$ cat src/rtl/tsense_monitor.sv
// tsense_monitor: 4-sample moving average of LM07 temperature words with a hysteresis
// over-temperature alarm FSM. Define TSENSE_PEAK_HOLD_EN to add the raw peak-hold register.
module tsense_monitor #(
    parameter logic signed [7:0] T_HIGH   = 8'sd50,
    parameter logic signed [7:0] T_LOW    = 8'sd45,
    parameter int unsigned       TRIP_CNT = 3
) (
    input  logic       SYSCLK,
    input  logic       RST,
    input  logic [7:0] DIN,
    input  logic       DIN_VLD,
    input  logic       PEAK_CLR,
    output logic [7:0] AVG,
    output logic       AVG_STB,
    output logic       ALARM,
    output logic [7:0] PEAK
);

    localparam logic [1:0] ST_IDLE   = 2'd0;
    localparam logic [1:0] ST_NORMAL = 2'd1;
    localparam logic [1:0] ST_PEND   = 2'd2;
    localparam logic [1:0] ST_ALARM  = 2'd3;
    localparam logic [3:0] TRIP_LIM  = 4'(TRIP_CNT);

    logic [3:0][7:0]  buf_r;
    logic signed [9:0] sum_r;
    logic signed [9:0] sum_nxt_s;
    logic [2:0]        fill_r;
    logic              avg_pend_r;
    logic [1:0]        state_r;
    logic [1:0]        state_nxt_s;
    logic [3:0]        cnt_r;
    logic [3:0]        cnt_nxt_s;
    logic [3:0]        cnt_inc_s;
    logic              above_s;
    logic              below_s;

    // buf_r[3] is the oldest entry; both operands sign-extended so the sum stays exact
    assign sum_nxt_s = sum_r + {{2{DIN[7]}}, DIN} - {{2{buf_r[3][7]}}, buf_r[3]};

    // Sample buffer, running sum and warm-up fill counter (E0)
    always_ff @(posedge SYSCLK or posedge RST) begin
        if (RST) begin
            buf_r      <= '0;
            sum_r      <= 10'sd0;
            fill_r     <= 3'd0;
            avg_pend_r <= 1'b0;
        end else begin
            avg_pend_r <= DIN_VLD && (fill_r >= 3'd3);
            if (DIN_VLD) begin
                buf_r  <= {buf_r[2:0], DIN};
                sum_r  <= sum_nxt_s;
                fill_r <= (fill_r == 3'd4) ? 3'd4 : fill_r + 3'd1;
            end
        end
    end

    // Average register and strobe (E1); bits [9:2] are the floor of sum/4
    always_ff @(posedge SYSCLK or posedge RST) begin
        if (RST) begin
            AVG     <= 8'h00;
            AVG_STB <= 1'b0;
        end else begin
            AVG_STB <= avg_pend_r;
            if (avg_pend_r) begin
                AVG <= sum_r[9:2];
            end
        end
    end

    assign above_s   = $signed(AVG) > T_HIGH;
    assign below_s   = $signed(AVG) < T_LOW;
    assign cnt_inc_s = cnt_r + 4'd1;

    // Hysteresis next-state logic, evaluated only on a fresh average
    always_comb begin
        state_nxt_s = state_r;
        cnt_nxt_s   = cnt_r;
        if (AVG_STB) begin
            case (state_r)
                ST_IDLE, ST_NORMAL: begin
                    if (above_s) begin
                        cnt_nxt_s   = 4'd1;
                        state_nxt_s = (TRIP_LIM == 4'd1) ? ST_ALARM : ST_PEND;
                    end else begin
                        cnt_nxt_s   = 4'd0;
                        state_nxt_s = ST_NORMAL;
                    end
                end
                ST_PEND: begin
                    if (above_s) begin
                        cnt_nxt_s   = cnt_inc_s;
                        state_nxt_s = (cnt_inc_s >= TRIP_LIM) ? ST_ALARM : ST_PEND;
                    end else begin
                        cnt_nxt_s   = 4'd0;
                        state_nxt_s = ST_NORMAL;
                    end
                end
                ST_ALARM: begin
                    if (below_s) begin
                        cnt_nxt_s   = 4'd0;
                        state_nxt_s = ST_NORMAL;
                    end else begin
                        state_nxt_s = ST_ALARM;
                    end
                end
                default: begin
                    cnt_nxt_s   = 4'd0;
                    state_nxt_s = ST_IDLE;
                end
            endcase
        end else begin
            state_nxt_s = state_r;
            cnt_nxt_s   = cnt_r;
        end
    end

    // State, trip counter and alarm output registers (E2)
    always_ff @(posedge SYSCLK or posedge RST) begin
        if (RST) begin
            state_r <= ST_IDLE;
            cnt_r   <= 4'd0;
            ALARM   <= 1'b0;
        end else begin
            state_r <= state_nxt_s;
            cnt_r   <= cnt_nxt_s;
            ALARM   <= (state_nxt_s == ST_ALARM);
        end
    end

`ifdef TSENSE_PEAK_HOLD_EN
    // Peak-hold register; a clear coinciding with a sample restarts from that sample
    always_ff @(posedge SYSCLK or posedge RST) begin
        if (RST) begin
            PEAK <= 8'h80;
        end else if (DIN_VLD && PEAK_CLR) begin
            PEAK <= DIN;
        end else if (PEAK_CLR) begin
            PEAK <= 8'h80;
        end else if (DIN_VLD && ($signed(DIN) > $signed(PEAK))) begin
            PEAK <= DIN;
        end
    end
`else
    logic peak_clr_unused_s;
    assign peak_clr_unused_s = PEAK_CLR;
    assign PEAK = 8'h80;
`endif

endmodule

$ cat config.mk
export PLATFORM = asap7
export DESIGN_NAME = tsense_monitor
export DESIGN_NICKNAME = d
export VERILOG_FILES = /design/src/rtl/tsense_monitor.sv
export SDC_FILE = /design/constraint.sdc
export NUM_CORES = 1
export LEC_CHECK = 0
export BUFFER_PORTS_ARGS = -buffer_cell BUFx2_ASAP7_75t_R
export CAP_MARGIN = 40
export CORE_MARGIN = 1
export CORE_UTILIZATION = 55
export CORNER = TC
export CTS_CLUSTER_DIAMETER = 50
export DETAILED_ROUTE_END_ITERATION = 6
export GPL_TIMING_DRIVEN = 1
export PLACE_DENSITY = 0.84
export SLEW_MARGIN = 30
export SYNTH_ARGS = -nofsm -noshare
export SYNTH_HDL_FRONTEND = slang
export SYNTH_SLANG_ARGS = --single-unit
$ cat constraint.sdc
# times in ps, capacitances in fF
create_clock -name SYSCLK -period 420 [get_ports SYSCLK]
set_input_delay 63 -clock SYSCLK [delete_from_list [all_inputs] [get_ports SYSCLK]]
set_output_delay 63 -clock SYSCLK [all_outputs]
set_load 2 [all_outputs]
==> results.yml, run 1 <==
timing:
  max_freq_ghz: 2.46
  hold_viol: 0
  slew-limit-headroom: 0.472
  skew_ps: 6.11
  setup_viol: 0
  period_needed_ps: 406
  worst_slack_ps: 14.0
  tns_ps: 0
  worstMarginPinSlew_ps: 169
  rsz0062_at_grt: "true"
  period_share: 0.967
  drv_slew: 0
placement:
  port_buffers: 20
  placed_area_um2: 55.2
  pre_cts_ws_ps: -0.593
  dpl.hpwl_um: 542
  gp_congestion: 0.534
setup_path:
  crit_fanout: 5
  crit_top_cell: "FAx1"
  critPathMaxStageDelay_ps: 65
  critPathCaptureType: "flip-flop"
  r2r-start: "sum_r[1]"
  reg2reg_to: "sum_r[9]"
  cp-start-kind: "flip-flop"
  critical-path-top-delay-family: "adder cells"
  crit_arrival_ps: 451
  cp_slowest_cell: "DFFASRHQNx1"
  r2r_setup_slack_ps: 14
  cp_data_required_time_ps: 465
  path_cells: "INVx2, FAx1, INVx1, FAx1, FAx1, MAJx2, MAJx2, AO21x2, NAND3x1, AND5x2"
  worstSetupPathType: "flip-flop to flip-flop"
  r2r_cells: 10
  worst-path-buf-inv: 2
clocking:
  tritoncts: "done"
  cts-buffers-inserted: 9
  postCtsHoldBufs: 0
  clockBufferDepth: 2
  clock-sinks: 62
  clk_pin_slew_ps: 32
  cts.htree.levels: 3
  cts_root_buf: "BUFx2"
  clock_latency_ps: 62
synth:
  syn-cell-area_um2: 49.7
  synth_top_area_share: 0.473
  yosys-top-cells-area: "DFFASRHQNx1 47%, OA21x2 6.6%, AOI21x1 5.4%"
  synth_ff_type: "DFFASRHQNx1"
  ys_types: 31
  yosysMostFrequentCell: "DFFASRHQNx1"
  ys_warn_count: 1
  synthCells: 329
  synth.avg_cell_area_um2: 0.151
  synthArstFlopShare: 1.00
  synth.largest_area_cell: "DFFASRHQNx1"
  synth.top_cells.by_count: "62 x DFFASRHQNx1, 41 x INVx1, 32 x OA21x2"
  yosysSeqAreaShare: 0.473
  ys_ff_latch: 62
routing:
  viasPerCell: 6.10
  drt-wirelength-per-cell_um: 1.43
  final_antenna_net_count: 0
  via_count: 3003
  drcViolationCount: 0
  dr.pass1.iters: 2
  first_iter_violations: 52
  routed_wirelength_um: 706
global_route:
  grtUsageTotal: 0.0699
  grt-busiest-layer: "M2"
  grt_pass1_vias: 2799
  grt_max_degree: 43
  grt_pass1_wl_mm: 1.24
  grt_util_m3: 0.138
  gr-usage-m4: 0.0188
  grt-ovfl-total: 0
  use_m2: 0.160
power_and_ir_drop:
  power_density_mw_per_mm2: 15100
  p_leak_nw: 35.1
  ir_worst_vdd_mv: 4.35
die:
  initial_core_util: 0.573
  die_x_um: 11.5
  boundaryPins: 30
  dieArea_um2: 132
  fp.dieH_um: 11.5
  rows: 34
  coreArea_um2: 86.8
worst_hold_path:
  hold_depth: 2
  hold_class: "input port to flip-flop"
  worstHoldStart: "DIN[6]"
  holdPathEnd: "buf_r[6]"
finish:
  stdcell_area_um2: 57.2
  area_growth_pct: 15.0
  fillers: 459
  antenna_cells: 0
  drive_gt1_frac: 0.330
  final_nets: 441
status:
  status: "finished, final reports clean"
flow_run:
  maxCapViolCount: 0
[layout make-up]
cell class | count | area [µm²] | share of cell area
clock inverter | 2 | 0.146 | 0.00255
sequential | 62 | 23.5 | 0.411
tap | 68 | 1.98 | 0.0347
multi-input combinational | 205 | 23.0 | 0.401
clock buffer | 14 | 1.39 | 0.0242
timing repair buffer | 30 | 2.33 | 0.0408
tie | 70 | 3.06 | 0.0535
inverter | 41 | 1.84 | 0.0321
[cells by family after synthesis]
family | Yosys count | synth area share
AOI/OAI and AO/OA | 90 | 0.202
and+or+nand+nor | 85 | 0.158
DFF | 62 | 0.473
buffers and inverters | 60 | 0.0639
adders and majority gates | 16 | 0.0569
xor gates and xnor gates | 14 | 0.0454
other | 2 | 0.00176
[worst max path at each step]
stage,start,end,slack (ps),cells past startpoint
after detailed placement,DIN[1],sum_r[9],-0.6,10
after global routing,sum_r[1],sum_r[9],-4,10
after CTS,buf_r[25],sum_r[9],1,9
final,sum_r[1],sum_r[9],14,10
after floorplan,buf_r[25],sum_r[9],25,9
after global placement,DIN[1],sum_r[9],5,10
[placed cells by master, fill, tap and decap left out, drive strengths merged, types with 3 or more instances in the layout]
master / instances
AOI21: 23
DFFASRHQN: 62
AO21: 18
MAJ: 6
XOR2: 9
OR3: 6
OR2: 3
XNOR2: 5
OR4: 4
AND3: 7
OAI21: 6
FA: 10
TIELO: 7
OA211: 3
BUF: 44
NOR2: 6
NAND2: 29
AND2: 27
OA21: 32
INV: 43
TIEHI: 63
[metrics by stage]
step	utilization	instances	total power, mW	hold WS (ps)
2_1_floorplan	-	397	0.687	53.7
3_3_place_gp	0.637	471	0.730	55.0
3_5_place_dp	0.637	471	0.741	56.1
4_1_cts	0.654	487	0.854	17.7
5_1_grt	0.659	492	0.897	12.6
6_report	0.659	492	0.865	19.7
[layer usage]
layer / wire length, µm / vias to the layer above
M6: 0 / 0
M2: 272 / 1708
M1: - / 1150
M4: 48 / 23
M7: 0 / -
M3: 363 / 122
M5: 22 / 0
[registers in the layout (all words and copies together), names as in the netlist]
register    cells
state_r         2
avg_pend_r      1
buf_r          32
AVG             8
AVG_STB         1
ALARM           1
fill_r          3
cnt_r           4
sum_r          10
[report_power, final]
part | internal, mW | switching [mW] | total [mW]
clock | 0.0556 | 0.0612 | 0.117
sequential | 0.234 | 0.0528 | 0.287
combinational | 0.243 | 0.218 | 0.460
total | 0.533 | 0.332 | 0.865
[what timing repair did]
item                                    in CTS  in global routing
gates resized for setup                      0                  1
endpoints found under the setup margin       0                  1
setup buffers                                0                  5
Power figures use the tool's default switching activity.
==> run 2, diff against run 1 <==
BUFFER_PORTS_ARGS = -buffer_cell BUFx4_ASAP7_75t_R   (was -buffer_cell BUFx2_ASAP7_75t_R)
MAX_ROUTING_LAYER = M5   (was unset)
==> run 2 against run 1 <==
Effect of this change: non-clock buffer count is 3 higher; power is 1.9% higher; sequential cell count stayed put; first-iteration DRC count is 21% higher; count of clock-buffer cells in the layout stayed put; maximum frequency hardly changed; global-route usage is 2.3 points higher; critical path depth is 1 lower; critical endpoint unchanged; highest routed layer unchanged.
==> results.yml, run 2 (synthesized netlist as in run 1, its figures left out) <==
status:
  status: "finished, final reports clean"
die:
  rows: 34
  dieArea_um2: 132
  boundaryPins: 30
  coreArea_um2: 86.8
  die_x_um: 11.5
  fp.dieH_um: 11.5
  initial_core_util: 0.573
placement:
  dpl.hpwl_um: 533
  port_buffers: 20
  gp_congestion: 0.610
  pre_cts_ws_ps: 0.0530
  placed_cells: 471
clocking:
  clock_latency_ps: 63
  clk_pin_slew_ps: 34
  cts.htree.levels: 3
  clock-sinks: 62
  cts-buffers-inserted: 9
  tritoncts: "done"
  cts_root_buf: "BUFx2"
  clockBufferDepth: 2
setup_path:
  crit_arrival_ps: 451
  cp_data_required_time_ps: 465
  worstSetupPathType: "flip-flop to flip-flop"
  crit_fanout: 5
  critPathCaptureType: "flip-flop"
  r2r_setup_slack_ps: 14
  cp-start-kind: "flip-flop"
routing:
  viasPerCell: 6.13
  m4_length_um: 54
  drt-wirelength-per-cell_um: 1.46
  routed-wl-m3_um: 380
  final_antenna_net_count: 0
  routed_wirelength_um: 721
  wl_m2_um: 267
  drcViolationCount: 0
  via_count: 3035
  first_iter_violations: 63
  dr.pass1.iters: 3
timing:
  whs_ps: 18.4
  rsz0062_at_grt: "false"
  slew-limit-headroom: 0.627
  hold_viol: 0
  drv_slew: 0
  worstMarginPinSlew_ps: 119
  skew_ps: 6.73
  period_share: 0.968
  setup_viol: 0
  tns_ps: 0
  worst_slack_ps: 13.6
  max_freq_ghz: 2.46
  period_needed_ps: 406
finish:
  finalNonFillerCells: 495
  mostFrequentLayoutCell: "TIEHIx1"
  area_growth_pct: 17.7
  largest_register_ffs: 32
  final_cell_mix: "63 x TIEHIx1, 62 x DFFASRHQNx1, 38 x INVx1, 32 x OA21x2, 29 x NAND2x1"
  top_regs: "buf_r x32, sum_r x10, AVG x8"
  final_nets: 444
  drive_gt1_frac: 0.335
  antenna_cells: 0
  top_register: "buf_r"
  fillers: 436
worst_hold_path:
  hold_class: "input port to asynchronous set/reset pin"
power_and_ir_drop:
  ir_worst_vdd_mv: 5.10
  power_density_mw_per_mm2: 15000
  power_mw: 0.881
  p_leak_nw: 37.3
global_route:
  grt_max_degree: 63
  grt_pass1_vias: 2886
  grtUsageTotal: 0.0924
  grt_pass1_wl_mm: 1.26
  grt-ovfl-total: 0
flow_run:
  maxCapViolCount: 0
run 2: changes by cell type in the layout (fill, tap and decap cells not counted), sizes merged:
cell	delta
BUF	+3
run 2: critical path: stages (launching register included):
cell	delay, ps
DFFASRHQNx1	72
FAx1	60
INVx1	17
FAx1	39
FAx1	39
MAJx2	37
MAJx2	30
AO21x2	34
NAND3x1	18
AND5x2	42
run 2: cell type report:
class / instances / area [µm²] / area share
Sequential cell: 62 / 23.5 / 0.402
Multi-Input combinational cell: 205 / 23.0 / 0.392
Timing Repair Buffer: 33 / 3.63 / 0.0620
Tie cell: 70 / 3.06 / 0.0523
Tap cell: 68 / 1.98 / 0.0339
Inverter: 41 / 1.85 / 0.0316
Clock buffer: 14 / 1.39 / 0.0237
Clock inverter: 2 / 0.146 / 0.00249
run 2: stage by stage:
step	instance area, µm²	util
global route	58.5	0.675
detailed placement	55.8	0.644
floorplan	52.7	-
finish	58.5	0.675
global placement	55.8	0.643
CTS	57.4	0.661
run 2: repair_timing:
item | CTS | global route
endpoints found under the hold margin | 0 | 5
hold buffers | 0 | 1
gates resized for setup | 0 | 1
setup buffers | 0 | 5
setup endpoints to repair | 0 | 1
run 2: per-layer routing:
layer  vias up  part of all wire  track usage
M1        1159                 -            -
M2        1713              0.37        0.157
M3         142              0.53        0.148
M4          21             0.075       0.0194
M5           0             0.026       0.0229
M6           0                 0            -
M7           -                 0            -
run 2: final timing paths:
kind	startpoint	cells after the start	endpoint
worst max-delay path	buf_r[25]	9	sum_r[9]
worst min-delay path	RST	3	cnt_r[0]
worst max register to register	buf_r[25]	9	sum_r[9]
worst min register to register	buf_r[13]	1	buf_r[13]
max in group asynchronous	RST	5	buf_r[28]
min in group SYSCLK	DIN[7]	2	buf_r[7]
run 2: power breakdown:
group          total [mW]  switching, mW  internal [mW]
clock               0.117         0.0612         0.0556
sequential          0.288         0.0531          0.234
combinational       0.476          0.220          0.257
total               0.881          0.334          0.547
==> run 3, diff against run 2 <==
ABC_AREA = 1   (was unset)
==> run 3 against run 2 <==
Effect of this change: global-route usage fell by 0.28 points; clock skew fell by 0.94 ps; synthesized cell count rose by 2.7%; critical path depth did not move; register-to-register slack improved by 16 ps; die area fell by 0.76%; power fell by 8.4%; count of clock-buffer cells in the layout did not move; clock power fell by 6%; non-clock buffer count fell by 10.
==> results.yml, run 3 <==
status:
  status: "finished, final reports clean"
finish:
  final_cell_mix: "63 x TIEHIx1, 62 x DFFASRHQNx1, 40 x INVx1, 40 x NOR2x1, 35 x AO21x1"
  fillers: 462
  top_regs: "buf_r x32, sum_r x10, AVG x8"
  drive_gt1_frac: 0.236
  finalNonFillerCells: 491
  mostFrequentLayoutCell: "TIEHIx1"
  utilization: 0.661
  top_register: "buf_r"
  antenna_cells: 0
  area_growth_pct: 15.6
  largest_register_ffs: 32
  final_nets: 442
timing:
  setup_viol: 0
  worst_slack_ps: 29.2
  worstMarginPinSlew_ps: 141
  skew_ps: 5.79
  slew-limit-headroom: 0.558
  rsz0062_at_grt: "false"
  whs_ps: 13.1
  period_needed_ps: 391
  hold_viol: 0
  tns_ps: 0
  drv_slew: 0
  period_share: 0.931
  max_freq_ghz: 2.56
synth:
  synth_top_area_share: 0.477
  synthSimpleGateAreaFrac: 0.176
  yosysSeqAreaShare: 0.477
  yosys-top-cells-area: "DFFASRHQNx1 48%, NOR2x1 7.1%, AOI21x1 6.4%"
  ys_ff_latch: 62
  synthXorXnorAreaFrac: 0.0586
  synth_ff_type: "DFFASRHQNx1"
  ys_warn_count: 1
  ys_types: 28
  synth.avg_cell_area_um2: 0.146
  synth_comb_area_leader: "simple AND/OR/NAND/NOR gates"
  syn-cell-area_um2: 49.3
  synthArstFlopShare: 1.00
  synthCells: 338
  synth.top_cells.by_count: "62 x DFFASRHQNx1, 42 x INVx1, 40 x NOR2x1"
  synthAdderAreaFrac: 0.0467
  synth-compound-area-share: 0.162
  synth.largest_area_cell: "DFFASRHQNx1"
  yosysMostFrequentCell: "DFFASRHQNx1"
clocking:
  postCtsHoldBufs: 0
  clockBufferDepth: 2
  cts_root_buf: "BUFx2"
  postCtsSetupBuffers: 0
  tritoncts: "done"
  cts_resized: 0
  clk_pin_slew_ps: 29
  clock-sinks: 62
  cts-buffers-inserted: 9
  cts.htree.levels: 3
  clock_latency_ps: 61
placement:
  gp_congestion: 0.575
  placed_cells: 475
  pre_cts_ws_ps: 18.2
  dpl.hpwl_um: 508
  port_buffers: 20
flow_run:
  maxCapViolCount: 0
setup_path:
  critPathMaxStageDelay_ps: 75
  path_cells: "FAx1, INVx1, FAx1, FAx1, AND3x1, OAI21x1, OAI21x1, XOR2x2, OAI21x1"
  worstSetupPathType: "flip-flop to flip-flop"
  cp-start-kind: "flip-flop"
  cp_data_required_time_ps: 461
  critPathCaptureType: "flip-flop"
  crit_fanout: 3
  cp_slowest_cell: "DFFASRHQNx1"
  crit_arrival_ps: 431
die:
  dieArea_um2: 131
  rows: 34
  fp.dieH_um: 11.5
  initial_core_util: 0.571
  die_x_um: 11.5
  boundaryPins: 30
  coreArea_um2: 86.3
routing:
  viasPerCell: 5.80
  dr.pass1.iters: 3
  via_count: 2849
  final_antenna_net_count: 0
  drcViolationCount: 0
  routed_wirelength_um: 667
  drt-wirelength-per-cell_um: 1.36
  first_iter_violations: 92
power_and_ir_drop:
  p_seq_frac: 0.337
  netSwitchingPower_mw: 0.324
  power_frac_comb: 0.527
  p_int_mw: 0.483
  ir_worst_vdd_mv: 5.12
  sw_frac_of_total: 0.402
  clkPwrFrac: 0.136
  power_density_mw_per_mm2: 14200
  p_leak_nw: 34.3
global_route:
  grt_pass1_wl_mm: 1.20
  grt_pass1_vias: 2821
  grtUsageTotal: 0.0896
  grt_max_degree: 63
  grt-ovfl-total: 0
worst_hold_path:
  hold_class: "input port to asynchronous set/reset pin"
## run 3: changes by cell type after synthesis, sizes merged, moves of 3 or more
cell	change
OR4	-4
OAI21	+6
NOR2	+35
AND3	-4
AO21	+18
XOR2	+3
AOI21	+4
OA21	-31
OR3	-3
NAND2	-10
MAJ	-4
INV	+9
OA211	-3
## run 3: kinds of logic after synthesis
group                    count (synthesis)
buffers and inverters                   70
flip-flops                              62
adder cells (fa/ha/maj)                 12
AO/OA/AOI/OAI                           77
XOR/XNOR                                18
AND/OR/NAND/NOR                         97
other                                    2
## run 3: layout make-up
| type | count | area [µm²] | area share |
|---|---|---|---|
| Clock buffer | 14 | 1.39 | 0.0243 |
| Inverter | 50 | 2.43 | 0.0427 |
| Multi-Input combinational cell | 204 | 21.8 | 0.383 |
| Sequential cell | 62 | 23.5 | 0.412 |
| Tap cell | 68 | 1.98 | 0.0348 |
| Tie cell | 70 | 3.06 | 0.0537 |
| Timing Repair Buffer | 23 | 2.77 | 0.0486 |
## run 3: path summary, 6_finish.rpt
check	cells after the start	slack (ps)	from	end
hold reg to reg	1	54	buf_r[13]	buf_r[13]
setup reg to reg	9	29	buf_r[25]	sum_r[9]
max in group asynchronous	4	318	RST	buf_r[25]
setup / recovery	9	29	buf_r[25]	sum_r[9]
min in group SYSCLK	2	26	DIN[2]	buf_r[2]
hold / removal	2	13	RST	cnt_r[2]
## run 3: worst max-delay path: cells and delay by family, from the launching register on
kind | cells | cell delay, ps
xor+xnor | 1 | 29
compound gates | 3 | 41
simple gates | 1 | 38
buf+inv | 1 | 20
fa+ha+maj | 3 | 166
flops | 1 | 75
## run 3: layer usage
layer,routed length (µm),GRT usage,up-vias
M7,0,-,-
M6,0,-,0
M5,20,0.0261,0
M4,36,0.0165,22
M3,362,0.150,104
M2,248,0.143,1617
M1,-,-,1106
## run 3: power groups by stage
stage                     registers, mW  clock network, mW  logic [mW]
after detailed placement          0.278                  0       0.425
after floorplan                   0.264                  0       0.389
after CTS                         0.273              0.111       0.427
after global routing              0.276              0.117       0.449
after global placement            0.276                  0       0.418
final                             0.272              0.110       0.425
## run 3: stage by stage
stage / area (µm²) / power, mW
2_1_floorplan: 52.3 / 0.653
3_3_place_gp: 55.0 / 0.695
3_5_place_dp: 55.0 / 0.703
4_1_cts: 56.4 / 0.811
5_1_grt: 57.0 / 0.841
6_report: 57.0 / 0.807
